[src/rtl/dump_timer_pkg.sv]
// Shared constants for the multi-channel dump timer.
// Optional snapshot feature: define DUMP_TIMER_SNAPSHOT_EN.
package dump_timer_pkg;

  localparam int unsigned NCH_MAX   = 16;
  localparam int unsigned WIDTH_MAX = 32;

  localparam logic MODE_ONESHOT  = 1'b0;
  localparam logic MODE_PERIODIC = 1'b1;

endpackage

[src/rtl/dump_timer_mc_if.sv]
// Sequencer-side bus of the multi-channel dump timer.
// Optional snapshot feature: define DUMP_TIMER_SNAPSHOT_EN (signals exist in both builds).
interface dump_timer_mc_if #(
  parameter int unsigned NCH   = 4,
  parameter int unsigned WIDTH = 12
);

  logic                   state_start;
  logic [NCH-1:0]         timer_start;
  logic [NCH*WIDTH-1:0]   tc;
  logic [NCH-1:0]         mode;
  logic [NCH*WIDTH-1:0]   count;
  logic [NCH-1:0]         done;
  logic [NCH-1:0]         expired;
  logic [NCH*WIDTH-1:0]   snap;
  logic [NCH-1:0]         snap_vld;

  modport master (
    output state_start, timer_start, tc, mode,
    input  count, done, expired, snap, snap_vld
  );

  modport slave (
    input  state_start, timer_start, tc, mode,
    output count, done, expired, snap, snap_vld
  );

endinterface

[src/rtl/dump_timer_chan.sv]
// One dump-timer channel: counter, terminal compare, done/expired flags.
// Optional snapshot of the elapsed count on falling enable: define DUMP_TIMER_SNAPSHOT_EN.
module dump_timer_chan
  import dump_timer_pkg::*;
#(
  parameter int unsigned WIDTH = 12
) (
  input  logic             i_clk,
  input  logic             i_rst,
  input  logic             i_en,
  input  logic [WIDTH-1:0] i_tc,
  input  logic             i_mode,
  output logic [WIDTH-1:0] o_count,
  output logic             o_done,
  output logic             o_expired,
  output logic [WIDTH-1:0] o_snap,
  output logic             o_snap_vld
);

  logic [WIDTH-1:0] r_count;
  logic             r_done;
  logic             r_expired;

  // Count while enabled; terminal test is >= so a lowered tc ends the run at once
  always_ff @(posedge i_clk) begin
    if (i_rst) begin
      r_count   <= '0;
      r_done    <= 1'b0;
      r_expired <= 1'b0;
    end else if (!i_en) begin
      r_count   <= '0;
      r_done    <= 1'b0;
      r_expired <= 1'b0;
    end else if (r_count < i_tc) begin
      r_count <= r_count + WIDTH'(1);
      r_done  <= 1'b0;
    end else if (i_mode == MODE_PERIODIC) begin
      r_count   <= '0;
      r_done    <= 1'b1;
      r_expired <= 1'b1;
    end else begin
      r_done    <= ~r_expired;
      r_expired <= 1'b1;
    end
  end

  assign o_count   = r_count;
  assign o_done    = r_done;
  assign o_expired = r_expired;

`ifdef DUMP_TIMER_SNAPSHOT_EN
  logic             r_en_d;
  logic [WIDTH-1:0] r_snap;
  logic             r_snap_vld;

  // Capture the pre-clear count on the falling edge of the enable
  always_ff @(posedge i_clk) begin
    if (i_rst) begin
      r_en_d     <= 1'b0;
      r_snap     <= '0;
      r_snap_vld <= 1'b0;
    end else begin
      r_en_d     <= i_en;
      r_snap_vld <= r_en_d & ~i_en;
      if (r_en_d && !i_en) begin
        r_snap <= r_count;
      end
    end
  end

  assign o_snap     = r_snap;
  assign o_snap_vld = r_snap_vld;
`else
  assign o_snap     = '0;
  assign o_snap_vld = 1'b0;
`endif

endmodule

[src/rtl/dump_timer_mc.sv]
// Multi-channel dump timer: NCH independent channels gated by a global start.
// Optional snapshot feature: define DUMP_TIMER_SNAPSHOT_EN.
module dump_timer_mc
  import dump_timer_pkg::*;
#(
  parameter int unsigned NCH   = 4,
  parameter int unsigned WIDTH = 12
) (
  input  logic           clk_sys,
  input  logic           rst,
  dump_timer_mc_if.slave bus
);

  logic [NCH-1:0]       w_en;
  logic [NCH*WIDTH-1:0] w_count;
  logic [NCH-1:0]       w_done;
  logic [NCH-1:0]       w_expired;
  logic [NCH*WIDTH-1:0] w_snap;
  logic [NCH-1:0]       w_snap_vld;

  assign w_en = {NCH{bus.state_start}} & bus.timer_start;

  // One channel instance per timer, packed WIDTH bits per channel
  for (genvar g = 0; g < int'(NCH); g++) begin : g_chan
    dump_timer_chan #(
      .WIDTH (WIDTH)
    ) u_chan (
      .i_clk      (clk_sys),
      .i_rst      (rst),
      .i_en       (w_en[g]),
      .i_tc       (bus.tc[g*WIDTH +: WIDTH]),
      .i_mode     (bus.mode[g]),
      .o_count    (w_count[g*WIDTH +: WIDTH]),
      .o_done     (w_done[g]),
      .o_expired  (w_expired[g]),
      .o_snap     (w_snap[g*WIDTH +: WIDTH]),
      .o_snap_vld (w_snap_vld[g])
    );
  end

  assign bus.count    = w_count;
  assign bus.done     = w_done;
  assign bus.expired  = w_expired;
  assign bus.snap     = w_snap;
  assign bus.snap_vld = w_snap_vld;

endmodule

[src/flat_wrapper.sv]
// flat-port wrapper written by rule: the top's interface ports become plain ports
module dump_timer_mc_flat import dump_timer_pkg::*;
#(
  parameter int unsigned NCH   = 4,
  parameter int unsigned WIDTH = 12
)
  (clk_sys, rst, bus_state_start, bus_timer_start, bus_tc, bus_mode, bus_count, bus_done, bus_expired, bus_snap, bus_snap_vld);
  dump_timer_mc_if #(.NCH(NCH), .WIDTH(WIDTH)) bus_i ();
  input  logic clk_sys;
  input  logic rst;
  input wire logic [$bits(bus_i.state_start)-1:0] bus_state_start;
  input wire logic [$bits(bus_i.timer_start)-1:0] bus_timer_start;
  input wire logic [$bits(bus_i.tc)-1:0] bus_tc;
  input wire logic [$bits(bus_i.mode)-1:0] bus_mode;
  output wire logic [$bits(bus_i.count)-1:0] bus_count;
  output wire logic [$bits(bus_i.done)-1:0] bus_done;
  output wire logic [$bits(bus_i.expired)-1:0] bus_expired;
  output wire logic [$bits(bus_i.snap)-1:0] bus_snap;
  output wire logic [$bits(bus_i.snap_vld)-1:0] bus_snap_vld;
  assign bus_i.state_start = bus_state_start;
  assign bus_i.timer_start = bus_timer_start;
  assign bus_i.tc = bus_tc;
  assign bus_i.mode = bus_mode;
  assign bus_count = bus_i.count;
  assign bus_done = bus_i.done;
  assign bus_expired = bus_i.expired;
  assign bus_snap = bus_i.snap;
  assign bus_snap_vld = bus_i.snap_vld;
  dump_timer_mc #(.NCH(NCH), .WIDTH(WIDTH)) u_core (.clk_sys(clk_sys), .rst(rst), .bus(bus_i));
endmodule
[config.mk]
export PLATFORM = ihp-sg13g2
export DESIGN_NAME = dump_timer_mc_flat
export DESIGN_NICKNAME = d
export VERILOG_FILES = /design/src/rtl/dump_timer_pkg.sv /design/src/rtl/dump_timer_mc_if.sv /design/src/rtl/dump_timer_chan.sv /design/src/rtl/dump_timer_mc.sv /design/src/flat_wrapper.sv
export SDC_FILE = /design/constraint.sdc
export NUM_CORES = 1
export LEC_CHECK = 0
export BUFFER_PORTS_ARGS = -buffer_cell sg13g2_buf_4
export CAP_MARGIN = 10
export CORE_MARGIN = 18
export CORE_UTILIZATION = 45
export DETAILED_ROUTE_END_ITERATION = 10
export PLACE_DENSITY = 0.81
export SYNTH_ARGS = -nofsm -noshare
export SYNTH_HDL_FRONTEND = slang
export SYNTH_SLANG_ARGS = --single-unit
export TNS_END_PERCENT = 30
[constraint.sdc]
create_clock -name clk_sys -period 1.3 [get_ports clk_sys]
set_input_delay 0.065 -clock clk_sys [delete_from_list [all_inputs] [get_ports clk_sys]]
set_output_delay 0.065 -clock clk_sys [all_outputs]
set_load 0.005 [all_outputs]
Word-level counts from Yosys, hierarchy flattened
Cells that the tools add are included.

cells by class
  order comparisons = 4
  bitwise operators = 9
  reductions and logical operators = 12
  add/subtract/negate cells = 4
  mux-type cells = 12

operators with widths
  kind                                                             number
  12-bit 2-to-1 mux                                                8
  12-bit by 1-bit adder with 12-bit output, second input constant  4
  12-bit < comparator                                              4
  3-bit OR reduction                                               4
  1-bit inverter                                                   8
  2-bit nonzero test                                               4
  2-bit OR reduction                                               4
  4-bit AND                                                        1
  1-bit 2-to-1 mux                                                 4

storage, ports and cells
  output and inout bits = 108
  word-level logic and storage cells = 53
  flip-flop bits (word level) = 56
  input port bits = 59

Logic depth before layout (Yosys ltp)
Gate-level depths: netlist of the first run.

  depth in word-level cells = 3
  gate-level depth with buffers = 10
  gate-level depth less buffers = 7

Cells and area by module
From an unflattened synthesis of the first run, not the netlist that was laid out.

second synthesis, totals
  cell total of the unflattened synthesis = 592
  area total of the unflattened synthesis = 7,946.0 sq um

by module, submodules not included
  module           sequential area each (sq um)  area an instance (sq um)  cells an instance  times used
  dump_timer_chan  685.8                         1,977.4                   147                4
  dump_timer_mc    0.0                           36.3                      4                  1

Worst setup path before layout of the first run
No wires, ideal clock.

  path type = flip-flop to flip-flop
  start point = register u_core.g_chan[2].u_chan.r_count[8]
  end point = register u_core.g_chan[2].u_chan.r_count[7]
  path buffers = 2
  data required time = 1.174 ns
  period minus slack after synthesis = 1.303 ns
  cell stages (with the launch flop) = 10
  library setup time = 0.126 ns
  data arrival time = 1.177 ns
  path slack = -0.003 ns
  cells stage by stage = dfrbpq_1 -> buf_8 -> nor2b_1 -> a221oi_1 -> and4_1 -> a221oi_1 -> buf_4 -> or3_1 -> nand2b_1 -> a21oi_1

between the ends
  longest elaborated chain between the ends = 2
  elaborated cells on any way between the ends = 3
  classes of those cells = 1 x order compare; 1 x mux; 1 x reduce/logical

RTL lines
  what                                                     line                   text
  from (decl)                                              dump_timer_chan.sv:20  logic [WIDTH-1:0] r_count;
  from (signal assigned)                                   dump_timer_chan.sv:35  r_count <= r_count + WIDTH'(1);
  12-bit < comparator *                                    dump_timer_chan.sv:34  end else if (r_count < i_tc) begin
  12-bit 2-to-1 mux or 2-bit nonzero test (tied branches)  n/a

Mark *: on every way between the ends. The rest lies on a longest branch, timed or not.
A chain may end at the register's enable or synchronous reset.

Worst setup path in the final report of the first run
  start point = register u_core.g_chan[2].u_chan.r_count[9]
  end point = register u_core.g_chan[2].u_chan.r_count[7]

Same word-level chain as after synthesis.

==> run summary, run 1 <==
### Run status
* finished with violations — outcome
* negative setup slack — failing checks

### Setup path
* 1410 ps — required time worst endpoint
* u_core.g_chan[2].u_chan.o_count[9]$_SDFFE_PP0P_ — startpoint of the worst setup timing path
* register — crit end category
* 5 — Max Fanout on Critical Path
* register — CP startpoint kind
* 1610 ps — data arrival time of the critical path
* u_core.g_chan[2].u_chan.o_count[9]$_SDFFE_PP0P_ — Critical R2R Launch
* register to register — CP Class

### Synthesis
* 592 — Synth Instances
* 56 — number of synthesized register bits
* 36.06% — sequential cell area fraction in the yosys report
* buf_1, o21ai_1, dfrbpq_1 — commonest cells in the synthesized netlist
* 34 — count of different cell masters after synthesis
* buf_1 — most frequently used cell type in the post-synthesis netlist
* 36.06% — fraction of synthesized cell area taken by the top area cell type
* 1 — yosys warns
* 7608 um2 — synthesized area
* dfrbpq_1 — top_reg_cell synth
* dfrbpq_1 — cell type contributing the most total cell area after synthesis
* dfrbpq_1, o21ai_1, buf_1, nand2b_1, a21oi_1 — largest cells by area after synthesis
* 12.85 um2 — mean post-synth cell area

### Route
* 4,462 — routed vias
* 5.350 — Via density
* 9788 um — Metal2 WL
* 0 — count of antenna-violating nets left after detailed routing
* 293 — DRC violation total after the first TritonRoute iteration
* 4 — first-pass detailed-route iteration total
* 896 um — wire length on Metal4
* 7256 um — Metal3 WL post-DR
* 17,940 um — sum of routed wire length over all layers
* 0 — DRC violation count after routing
* 21.51 um — wire length per cell

### Placed design
* 0.5738 — RePlAce Congestion
* 114 — Buffers on Ports
* -110.7 ps — worst slack, placed
* 14,870 um — half-perimeter wire length of the detailed placement result

### Timing
* 115.7% — share of the clock period used by the worst path after layout
* -204.3 ps — post-route setup slack
* 0 — number of max-fanout violations in the final report
* yes — unrepaired setup endpoints after global routing
* 30 — final setup vio count
* 217.7 ps — actual transition at the worst max-transition pin
* 0 — Hold Vio Cnt, Final
* 13.45 ps — final setup skew
* 0.6648 GHz — max frequency
* 91.32% — remaining max-slew budget at the tightest pin
* 0 — Final Max Tran Viols
* 1504 ps — minimum clock period
* 22.35 ps — worst hold slack across all endpoints

### Die
* 0 — num tapcells
* 167 — Boundary Pins
* 45.68% — starting utilization of the core area
* 34 — total number of placement rows
* 166.0 um — width of the chip
* 27,560 um2 — area of the die
* 166.0 um — Die Y
* 16,660 um2 — core outline area

### Power and ir drop
* 9.619 mV — peak ir drop on the vdd network
* 455.0 nW — static power due to leakage
* 3.261 mW — Power, Total
* 314.0 nW/um2 — total power per unit cell area

### Global route
* 8.553% — All-Layer GR Usage
* 27,890 um — global-route wire length before repair
* 0 — overall overflow remaining after global route
* 9 — maximum number of pins on one net before global-route repair
* 0 — initial antenna violation count
* 4,369 — via count of the first global-routing pass

### Cells and area
* 895 — number of nets in the layout
* 62.35% — Post-Route Utilization
* 891 — FILL cells
* 0 — Antenna diodes
* 23.02% — share of layout cells above drive strength 1
* 36.51% — layout overhead on the synthesized area

### Clock tree
* buf_4 — root buffer cell
* 56 — sink count of the clock tree
* 60 ps — clock slew seen by the registers of the worst setup and hold paths
* 2 — Bufs on Longest Clock Path
* 9 — clock buffers created by TritonCTS
* 230 ps — latest clock arrival within the worst-skew pair
* 3 — H-Tree Depth
* done — CTS tree
* 0 — hold buffer count at CTS

### Flow run
* 0 — Max-cap violations

### Worst hold path
* bus_mode[0] — Hold Crit Start
* primary input to register — type of the worst min-delay path

[logic make-up after synthesis]
kind of cell	share of synthesized area, %
multiplexers	0.4770
flip-flops	36.06
buffers and inverters	13.71
XOR/XNOR	2.862
other	0.1908
AND/OR/NAND/NOR	28.67
AO/OA/AOI/OAI	18.03
[critical path, cell delays in order (launching register included)]
cell      delay [ps]
dfrbpq_2         200
nand2b_1          80
a221oi_1         200
buf_1            130
and2_1           120
a221oi_1         130
buf_2            140
buf_1             80
or3_1            150
nand2b_1          90
a21oi_1           60
[layer usage]
layer | global-route usage, % | part of all wire [%] | vias up
Metal5 | 0 | 0 | -
Metal2 | 23.27 | 55 | 1945
Metal1 | - | - | 2360
Metal3 | 12.19 | 40 | 157
Metal4 | 0.1643 | 5.0 | 0
[metrics by stage]
step                      instance area (um2)  cells  setup TNS (ps)
after floorplan                          8377    698               0
after global placement                   9899    807          -11.97
after detailed placement                 9899    807           -1174
after CTS                               10140    825          -454.7
after global routing                    10390    834           -5801
final                                   10390    834           -1677
[power breakdown]
| part | switching, mW | internal [mW] | total, mW |
|---|---|---|---|
| combinational | 0.144 | 0.154 | 0.298 |
| clock | 0.374 | 0.257 | 0.631 |
| sequential | 0.00447 | 2.33 | 2.33 |
| total | 0.523 | 2.74 | 3.26 |
[final timing paths]
check                                                                        to  slack, ps  depth (start not counted)
worst max-delay path            u_core.g_chan[2].u_chan.o_count[7]$_SDFFE_PP0P_       -200                         10
worst min-delay path                  u_core.g_chan[0].u_chan.o_done$_SDFF_PP0_         20                          3
worst max register to register  u_core.g_chan[2].u_chan.o_count[7]$_SDFFE_PP0P_       -200                         10
worst min register to register  u_core.g_chan[0].u_chan.o_count[0]$_SDFFE_PP0P_        320                          1
[state kept, by name, summed over array words and instances (netlist names)]
register / flops
u_core.g_chan.u_chan.o_count: 48
u_core.g_chan.u_chan.o_done: 4
u_core.g_chan.u_chan.o_expired: 4
[timing repair]
action                     4_1_cts  5_1_grt
setup buffers                    9       11
setup endpoints to repair       34       56
pin swaps                       19       24
gates resized for setup         16       43
[cell usage in the layout, fill, tap and decap left out, types with 4 or more instances in the layout]
| master | count |
|---|---|
| and2_1 | 12 |
| tiehi | 56 |
| and4_1 | 6 |
| buf_4 | 123 |
| nor2b_1 | 20 |
| or2_1 | 7 |
| nor3_1 | 13 |
| a221oi_1 | 13 |
| tielo | 52 |
| nor2b_2 | 4 |
| buf_2 | 18 |
| nor2_1 | 26 |
| inv_1 | 45 |
| xor2_1 | 4 |
| a21o_1 | 15 |
| nand2b_1 | 45 |
| buf_1 | 86 |
| a22oi_1 | 10 |
| xnor2_1 | 11 |
| nand4_1 | 12 |
| o21ai_1 | 57 |
| a21oi_2 | 6 |
| nand3_1 | 28 |
| dfrbpq_1 | 41 |
| and3_1 | 5 |
| dfrbpq_2 | 15 |
| nand2_2 | 7 |
| nor4_2 | 5 |
| a21oi_1 | 31 |
| nand2_1 | 38 |
[final cells by class]
cell class / count / area, um2 / share of cell area (%)
multi-input cells: 393 / 3945 / 37.98
clock buffers: 9 / 130.6 / 1.258
flip-flops and latches: 56 / 2771 / 26.68
inverters: 48 / 266.7 / 2.568
repair buffers: 220 / 2489 / 23.97
tie cells: 108 / 783.8 / 7.547
Note: power is estimated with default switching activity, not from simulation.
==> run 2, diff against run 1 <==
PLACE_DENSITY = 0.78   (was 0.81)
clock period = 1.4 ns   (was 1.3 ns; I/O delays follow)
==> run 2 against run 1 <==
- the flow still finishes with violations (negative setup slack)
- largest cell class unchanged
- core utilization decreased by 2.5 points
- sequential cell count unchanged
- via count decreased by 2.8%
- critical path depth unchanged
- critical endpoint is now u_core.g_chan[2].u_chan.o_count[4]$_SDFFE_PP0P_
- sequential power decreased by 7%
- clock power decreased by 7.4%
==> run summary, run 2 (synthesis gave the netlist of run 1 again) <==
### Power and ir drop
* 8.679 mV — peak ir drop on the vdd network
* 476.8 nW — static power due to leakage
* 3.018 mW — Power, Total
* 302.8 nW/um2 — total power per unit cell area

### Route
* 4 — first-pass detailed-route iteration total
* 17,080 um — sum of routed wire length over all layers
* 0 — count of antenna-violating nets left after detailed routing
* 350 — DRC violation total after the first TritonRoute iteration
* 5.485 — Via density
* 21.59 um — wire length per cell
* 4,339 — routed vias
* 0 — DRC violation count after routing

### Cells and area
* 852 — number of nets in the layout
* 21.37% — share of layout cells above drive strength 1
* 0 — Antenna diodes
* 9968 um2 — area of all placed cells without fillers
* 791 — final non-filler cell total
* 909 — FILL cells
* buf_4, o21ai_1, tiehi, tielo, buf_1 — most frequent cells in the layout
* 31.03% — layout overhead on the synthesized area
* 2762 um2 — Storage cell area
* 3872 um2 — area of the multi-input gates
* 48 — max FFs per register
* buf_4 — leading cell type in the layout, fill and taps excluded

### Global route
* 9 — maximum number of pins on one net before global-route repair
* 0 — overall overflow remaining after global route
* 0 — initial antenna violation count
* 26,710 um — global-route wire length before repair
* 8.095% — All-Layer GR Usage
* 4,240 — via count of the first global-routing pass

### Setup path
* 8 — Max Fanout on Critical Path
* 1530 ps — data arrival time of the critical path
* register to register — CP Class
* dfrbpq_2 — cell with the largest stage delay on the worst path
* 10 — number of cells on the worst reg-to-reg path
* 10 — Crit. path cell count
* 1510 ps — required time worst endpoint
* register — CP startpoint kind
* buffers and inverters — family with the most delay on the worst path
* register — crit end category
* u_core.g_chan[2].u_chan.o_count[4]$_SDFFE_PP0P_ — FF-to-FF End
* 210 ps — max incr delay on CP
* nand2b_1 > a221oi_1 > buf_1 > and2_1 > a221oi_1 > buf_2 > nor2_2 > buf_1 > nand2_2 > o21ai_1 — Cell Chain, Critical Path
* -20 ps — setup slack of the most critical reg-to-reg path
* 3 — Crit path buffers/inverters
* u_core.g_chan[2].u_chan.o_count[9]$_SDFFE_PP0P_ — Critical R2R Launch

### Run status
* finished with violations — outcome
* negative setup slack — failing checks

### Die
* 16,660 um2 — core outline area
* 167 — Boundary Pins
* 34 — total number of placement rows
* 166.0 um — Die Y
* 0 — num tapcells
* 166.0 um — width of the chip
* 45.68% — starting utilization of the core area
* 27,560 um2 — area of the die

### Clock tree
* 230 ps — latest clock arrival within the worst-skew pair
* done — CTS tree
* 3 — H-Tree Depth
* buf_4 — root buffer cell
* 50 ps — clock slew seen by the registers of the worst setup and hold paths
* 56 — sink count of the clock tree
* 2 — Bufs on Longest Clock Path
* 9 — clock buffers created by TritonCTS

### Timing
* 0 — number of max-fanout violations in the final report
* 1422 ps — minimum clock period
* 2 — final setup vio count
* 234.1 ps — actual transition at the worst max-transition pin
* 0 — Final Max Tran Viols
* 90.66% — remaining max-slew budget at the tightest pin
* -21.95 ps — post-route setup slack
* 101.6% — share of the clock period used by the worst path after layout
* yes — unrepaired setup endpoints after global routing
* 0 — Hold Vio Cnt, Final
* 0.7033 GHz — max frequency
* 4.809 ps — final setup skew

### Placed design
* 114 — Buffers on Ports
* 0.6021 — RePlAce Congestion
* 8.789 ps — worst slack, placed
* 767 — Cell Count Post-Placement
* 9615 um2 — placed cell areas
* 14,080 um — half-perimeter wire length of the detailed placement result

### Worst hold path
* primary input to register — type of the worst min-delay path
* bus_mode[1] — Hold Crit Start
* 3 — Hold Path Depth
* u_core.g_chan[1].u_chan.o_done$_SDFF_PP0_ — destination of the worst hold path

### Flow run
* 0 — Max-cap violations

## run 2: repair_timing
action,4_1_cts,5_1_grt
pin swaps,0,24
hold endpoints to repair,0,1
gates resized for setup,1,36
hold buffers,0,1
setup buffers,0,14
cloned,0,0
setup endpoints to repair,4,44
## run 2: per-stage QoR
stage                     setup TNS, ps  utilization, %  hold slack (ps)
after floorplan                       0               -            180.8
after global placement                0           57.72            264.6
after detailed placement              0           57.72            265.9
after CTS                             0           58.52            7.856
after global routing              -1506           59.85            8.161
final                            -22.05           59.85            29.17
## run 2: power breakdown
part           total [mW]  switching (mW)  internal [mW]
Sequential           2.17         0.00454           2.16
Clock               0.584           0.346          0.238
Combinational       0.269           0.130          0.139
Total                3.02           0.481           2.54
## run 2: per-layer routing
layer   wire length, um  track usage [%]  vias to the layer above
Metal5                0                0                        -
Metal2             9232            21.31                     1930
Metal4              639           0.2958                        0
Metal1                -                -                     2272
Metal3             7205            11.97                      137
## run 2: final cells by class
cell class	count	area share (%)
Clock buffer	9	1.311
Multi-Input combinational cell	393	38.84
Sequential cell	56	27.70
Inverter	48	2.712
Timing Repair Buffer	177	21.57
Tie cell	108	7.863
## run 2: worst max path at each step
stage	start	endpoint
global route	u_core.g_chan[2].u_chan.o_count[9]$_SDFFE_PP0P_	u_core.g_chan[2].u_chan.o_count[4]$_SDFFE_PP0P_
detailed placement	u_core.g_chan[0].u_chan.o_count[8]$_SDFFE_PP0P_	u_core.g_chan[0].u_chan.o_count[2]$_SDFFE_PP0P_
CTS	u_core.g_chan[2].u_chan.o_count[8]$_SDFFE_PP0P_	u_core.g_chan[2].u_chan.o_count[6]$_SDFFE_PP0P_
floorplan	u_core.g_chan[2].u_chan.o_count[8]$_SDFFE_PP0P_	u_core.g_chan[2].u_chan.o_count[7]$_SDFFE_PP0P_
global placement	u_core.g_chan[0].u_chan.o_count[8]$_SDFFE_PP0P_	u_core.g_chan[0].u_chan.o_count[2]$_SDFFE_PP0P_
finish	u_core.g_chan[2].u_chan.o_count[9]$_SDFFE_PP0P_	u_core.g_chan[2].u_chan.o_count[4]$_SDFFE_PP0P_
## run 2: worst reg2reg max path, stage delays in order (launching register included)
cell and delay [ps]:
dfrbpq_2 210, nand2b_1 80, a221oi_1 190, buf_1 120, and2_1 100, a221oi_1 90
buf_2 130, nor2_2 150, buf_1 120, nand2_2 40, o21ai_1 80
==> run 3, diff against run 2 <==
--- a/config.mk
+++ b/config.mk
@@ -10,5 +10,6 @@
 export CORE_MARGIN = 18
-export CORE_UTILIZATION = 45
+export CORE_UTILIZATION = 30
 export DETAILED_ROUTE_END_ITERATION = 10
-export PLACE_DENSITY = 0.78
+export PLACE_DENSITY = 0.58
+export SLEW_MARGIN = 0
 export SYNTH_ARGS = -nofsm -noshare
==> constraint.sdc (replaced) <==
create_clock -name clk_sys -period 1.4 [get_ports clk_sys]
set_input_delay 0.28 -clock clk_sys [delete_from_list [all_inputs] [get_ports clk_sys]]
set_output_delay 0.28 -clock clk_sys [all_outputs]
set_load 0.005 [all_outputs]
==> run 3 against run 2 <==
- the run still ends with negative setup slack unresolved
- clock power rose by 50%
- critical endpoint is now u_core.g_chan[2].u_chan.o_count[7]$_SDFFE_PP0P_
- clock skew hardly changed
- via count rose by 0.65%
- total power up 10%
- cell count grew 6.8%
- maximum frequency down 0.66%
- core utilization is 17 points lower
- critical path type unchanged
- sequential power about the same
- highest routed layer unchanged
- non-clock buffer count up 54
- register-to-register slack about the same
==> run summary, run 3 (synthesis gave the netlist of run 1 again) <==
### Run status
* finished with violations — outcome
* negative setup slack — failing checks

### Route
* 22.02 um — wire length per cell
* 187 — DRC violation total after the first TritonRoute iteration
* 0 — DRC violation count after routing
* 4 — first-pass detailed-route iteration total
* 0 — count of antenna-violating nets left after detailed routing
* 18,610 um — sum of routed wire length over all layers
* 4,367 — routed vias
* 5.168 — Via density

### Power and ir drop
* 0.5387 mW — net switching power of the design
* 934.5 nW — static power due to leakage
* 16.16% — switching share of total power
* 65.4% — Seq pwr share
* 26.3% — relative contribution of the clock network to total power
* 2.793 mW — internal power
* 318.5 nW/um2 — total power per unit cell area
* 8.3% — Comb pwr share
* 3.332 mW — Power, Total
* 4.880 mV — peak ir drop on the vdd network

### Timing
* 0.6986 GHz — max frequency
* 1431 ps — minimum clock period
* 0 — Final Max Tran Viols
* 0 — number of max-fanout violations in the final report
* 0 — Hold Vio Cnt, Final
* -44.13 ps — sum of negative setup slack
* 290.8 ps — worst hold slack across all endpoints
* 102.2% — share of the clock period used by the worst path after layout
* 237.7 ps — actual transition at the worst max-transition pin
* yes — unrepaired setup endpoints after global routing
* 5.169 ps — final setup skew
* 2 — final setup vio count
* 90.52% — remaining max-slew budget at the tightest pin
* -31.44 ps — post-route setup slack

### Die
* 41 — total number of placement rows
* 38,120 um2 — area of the die
* 30.90% — starting utilization of the core area
* 0 — num tapcells
* 24,620 um2 — core outline area
* 195.2 um — Die Y
* 167 — Boundary Pins
* 195.2 um — width of the chip

### Setup path
* 1490 ps — data arrival time of the critical path
* -30 ps — setup slack of the most critical reg-to-reg path
* 5 — Max Fanout on Critical Path
* 1460 ps — required time worst endpoint
* register — CP startpoint kind
* register to register — CP Class
* register — crit end category

### Global route
* 0 — initial antenna violation count
* 0 — overall overflow remaining after global route
* 9 — maximum number of pins on one net before global-route repair
* 6.393% — All-Layer GR Usage
* 4,374 — via count of the first global-routing pass
* 28,610 um — global-route wire length before repair

### Cells and area
* 37.51% — layout overhead on the synthesized area
* 1,574 — FILL cells
* 20.12% — share of layout cells above drive strength 1
* 42.49% — Post-Route Utilization
* buf_4 — leading cell type in the layout, fill and taps excluded
* 2765 um2 — Storage cell area
* 845 — final non-filler cell total
* 0 — Antenna diodes
* buf_4, buf_1, o21ai_1, tiehi, tielo — most frequent cells in the layout
* 3863 um2 — area of the multi-input gates
* 906 — number of nets in the layout
* 48 — max FFs per register
* 10,460 um2 — area of all placed cells without fillers

### Clock tree
* 3 — H-Tree Depth
* done — CTS tree
* 9 — clock buffers created by TritonCTS
* 2 — Bufs on Longest Clock Path
* 0 — hold buffer count at CTS
* 30 ps — clock slew seen by the registers of the worst setup and hold paths
* buf_8 — root buffer cell
* 56 — sink count of the clock tree
* 180 ps — latest clock arrival within the worst-skew pair

### Placed design
* -144.5 ps — worst slack, placed
* 806 — Cell Count Post-Placement
* 15,470 um — half-perimeter wire length of the detailed placement result
* 114 — Buffers on Ports
* 0.5658 — RePlAce Congestion
* 9932 um2 — placed cell areas

### Worst hold path
* primary input to register — type of the worst min-delay path

### Flow run
* 0 — Max-cap violations

==> run 3: cell types whose count changed in the layout (fill, tap and decap cells not counted), sizes merged <==
cell	delta
dlygate4sd3	-1
buf	+55
==> run 3: routing by layer <==
layer	wire length, um	global-route usage, %	vias to the layer above
Metal2	10070	15.99	1907
Metal1	-	-	2385
Metal5	0	0	-
Metal3	8192	10.23	75
Metal4	341	0	0
==> run 3: power groups by stage <==
stage | sequential, mW | combinational [mW] | clock (mW)
final | 2.18 | 0.278 | 0.877
after global routing | 2.18 | 0.309 | 0.975
after CTS | 2.17 | 0.262 | 0.917
after detailed placement | 2.20 | 0.262 | 0
after global placement | 2.20 | 0.258 | 0
after floorplan | 2.19 | 0.149 | 0
==> run 3: area by class of cell <==
class	instances	area share, %
multi-input combinational	393	36.92
sequential	56	26.43
timing repair buffer	231	24.52
tie	108	7.492
inverter	48	2.601
clock buffer	9	2.029
==> run 3: what timing repair did <==
item / 4_1_cts / 5_1_grt
setup buffers: 1 / 29
cloned: 0 / 0
setup endpoints to repair: 4 / 52
pin swaps: 3 / 30
gates resized for setup: 0 / 34
==> run 3: worst max-delay path, stage by stage, from the launching register on <==
cell and delay [ps]:
dfrbpq_2 200, buf_1 90, inv_1 90, a221oi_1 140, o21ai_1 110, a221oi_1 190, buf_2 160, buf_1 80
or3_1 80, nand3_1 80, a21oi_1 90
==> run 3: final timing paths <==
kind | from | endpoint | cells after the start
worst max-delay path | u_core.g_chan[2].u_chan.o_count[9]$_SDFFE_PP0P_ | u_core.g_chan[2].u_chan.o_count[7]$_SDFFE_PP0P_ | 10
worst max register to register | u_core.g_chan[2].u_chan.o_count[9]$_SDFFE_PP0P_ | u_core.g_chan[2].u_chan.o_count[7]$_SDFFE_PP0P_ | 10
worst min register to register | u_core.g_chan[2].u_chan.o_expired$_SDFFE_PP0P_ | u_core.g_chan[2].u_chan.o_expired$_SDFFE_PP0P_ | 2
worst min-delay path | bus_mode[0] | u_core.g_chan[0].u_chan.o_done$_SDFF_PP0_ | 3
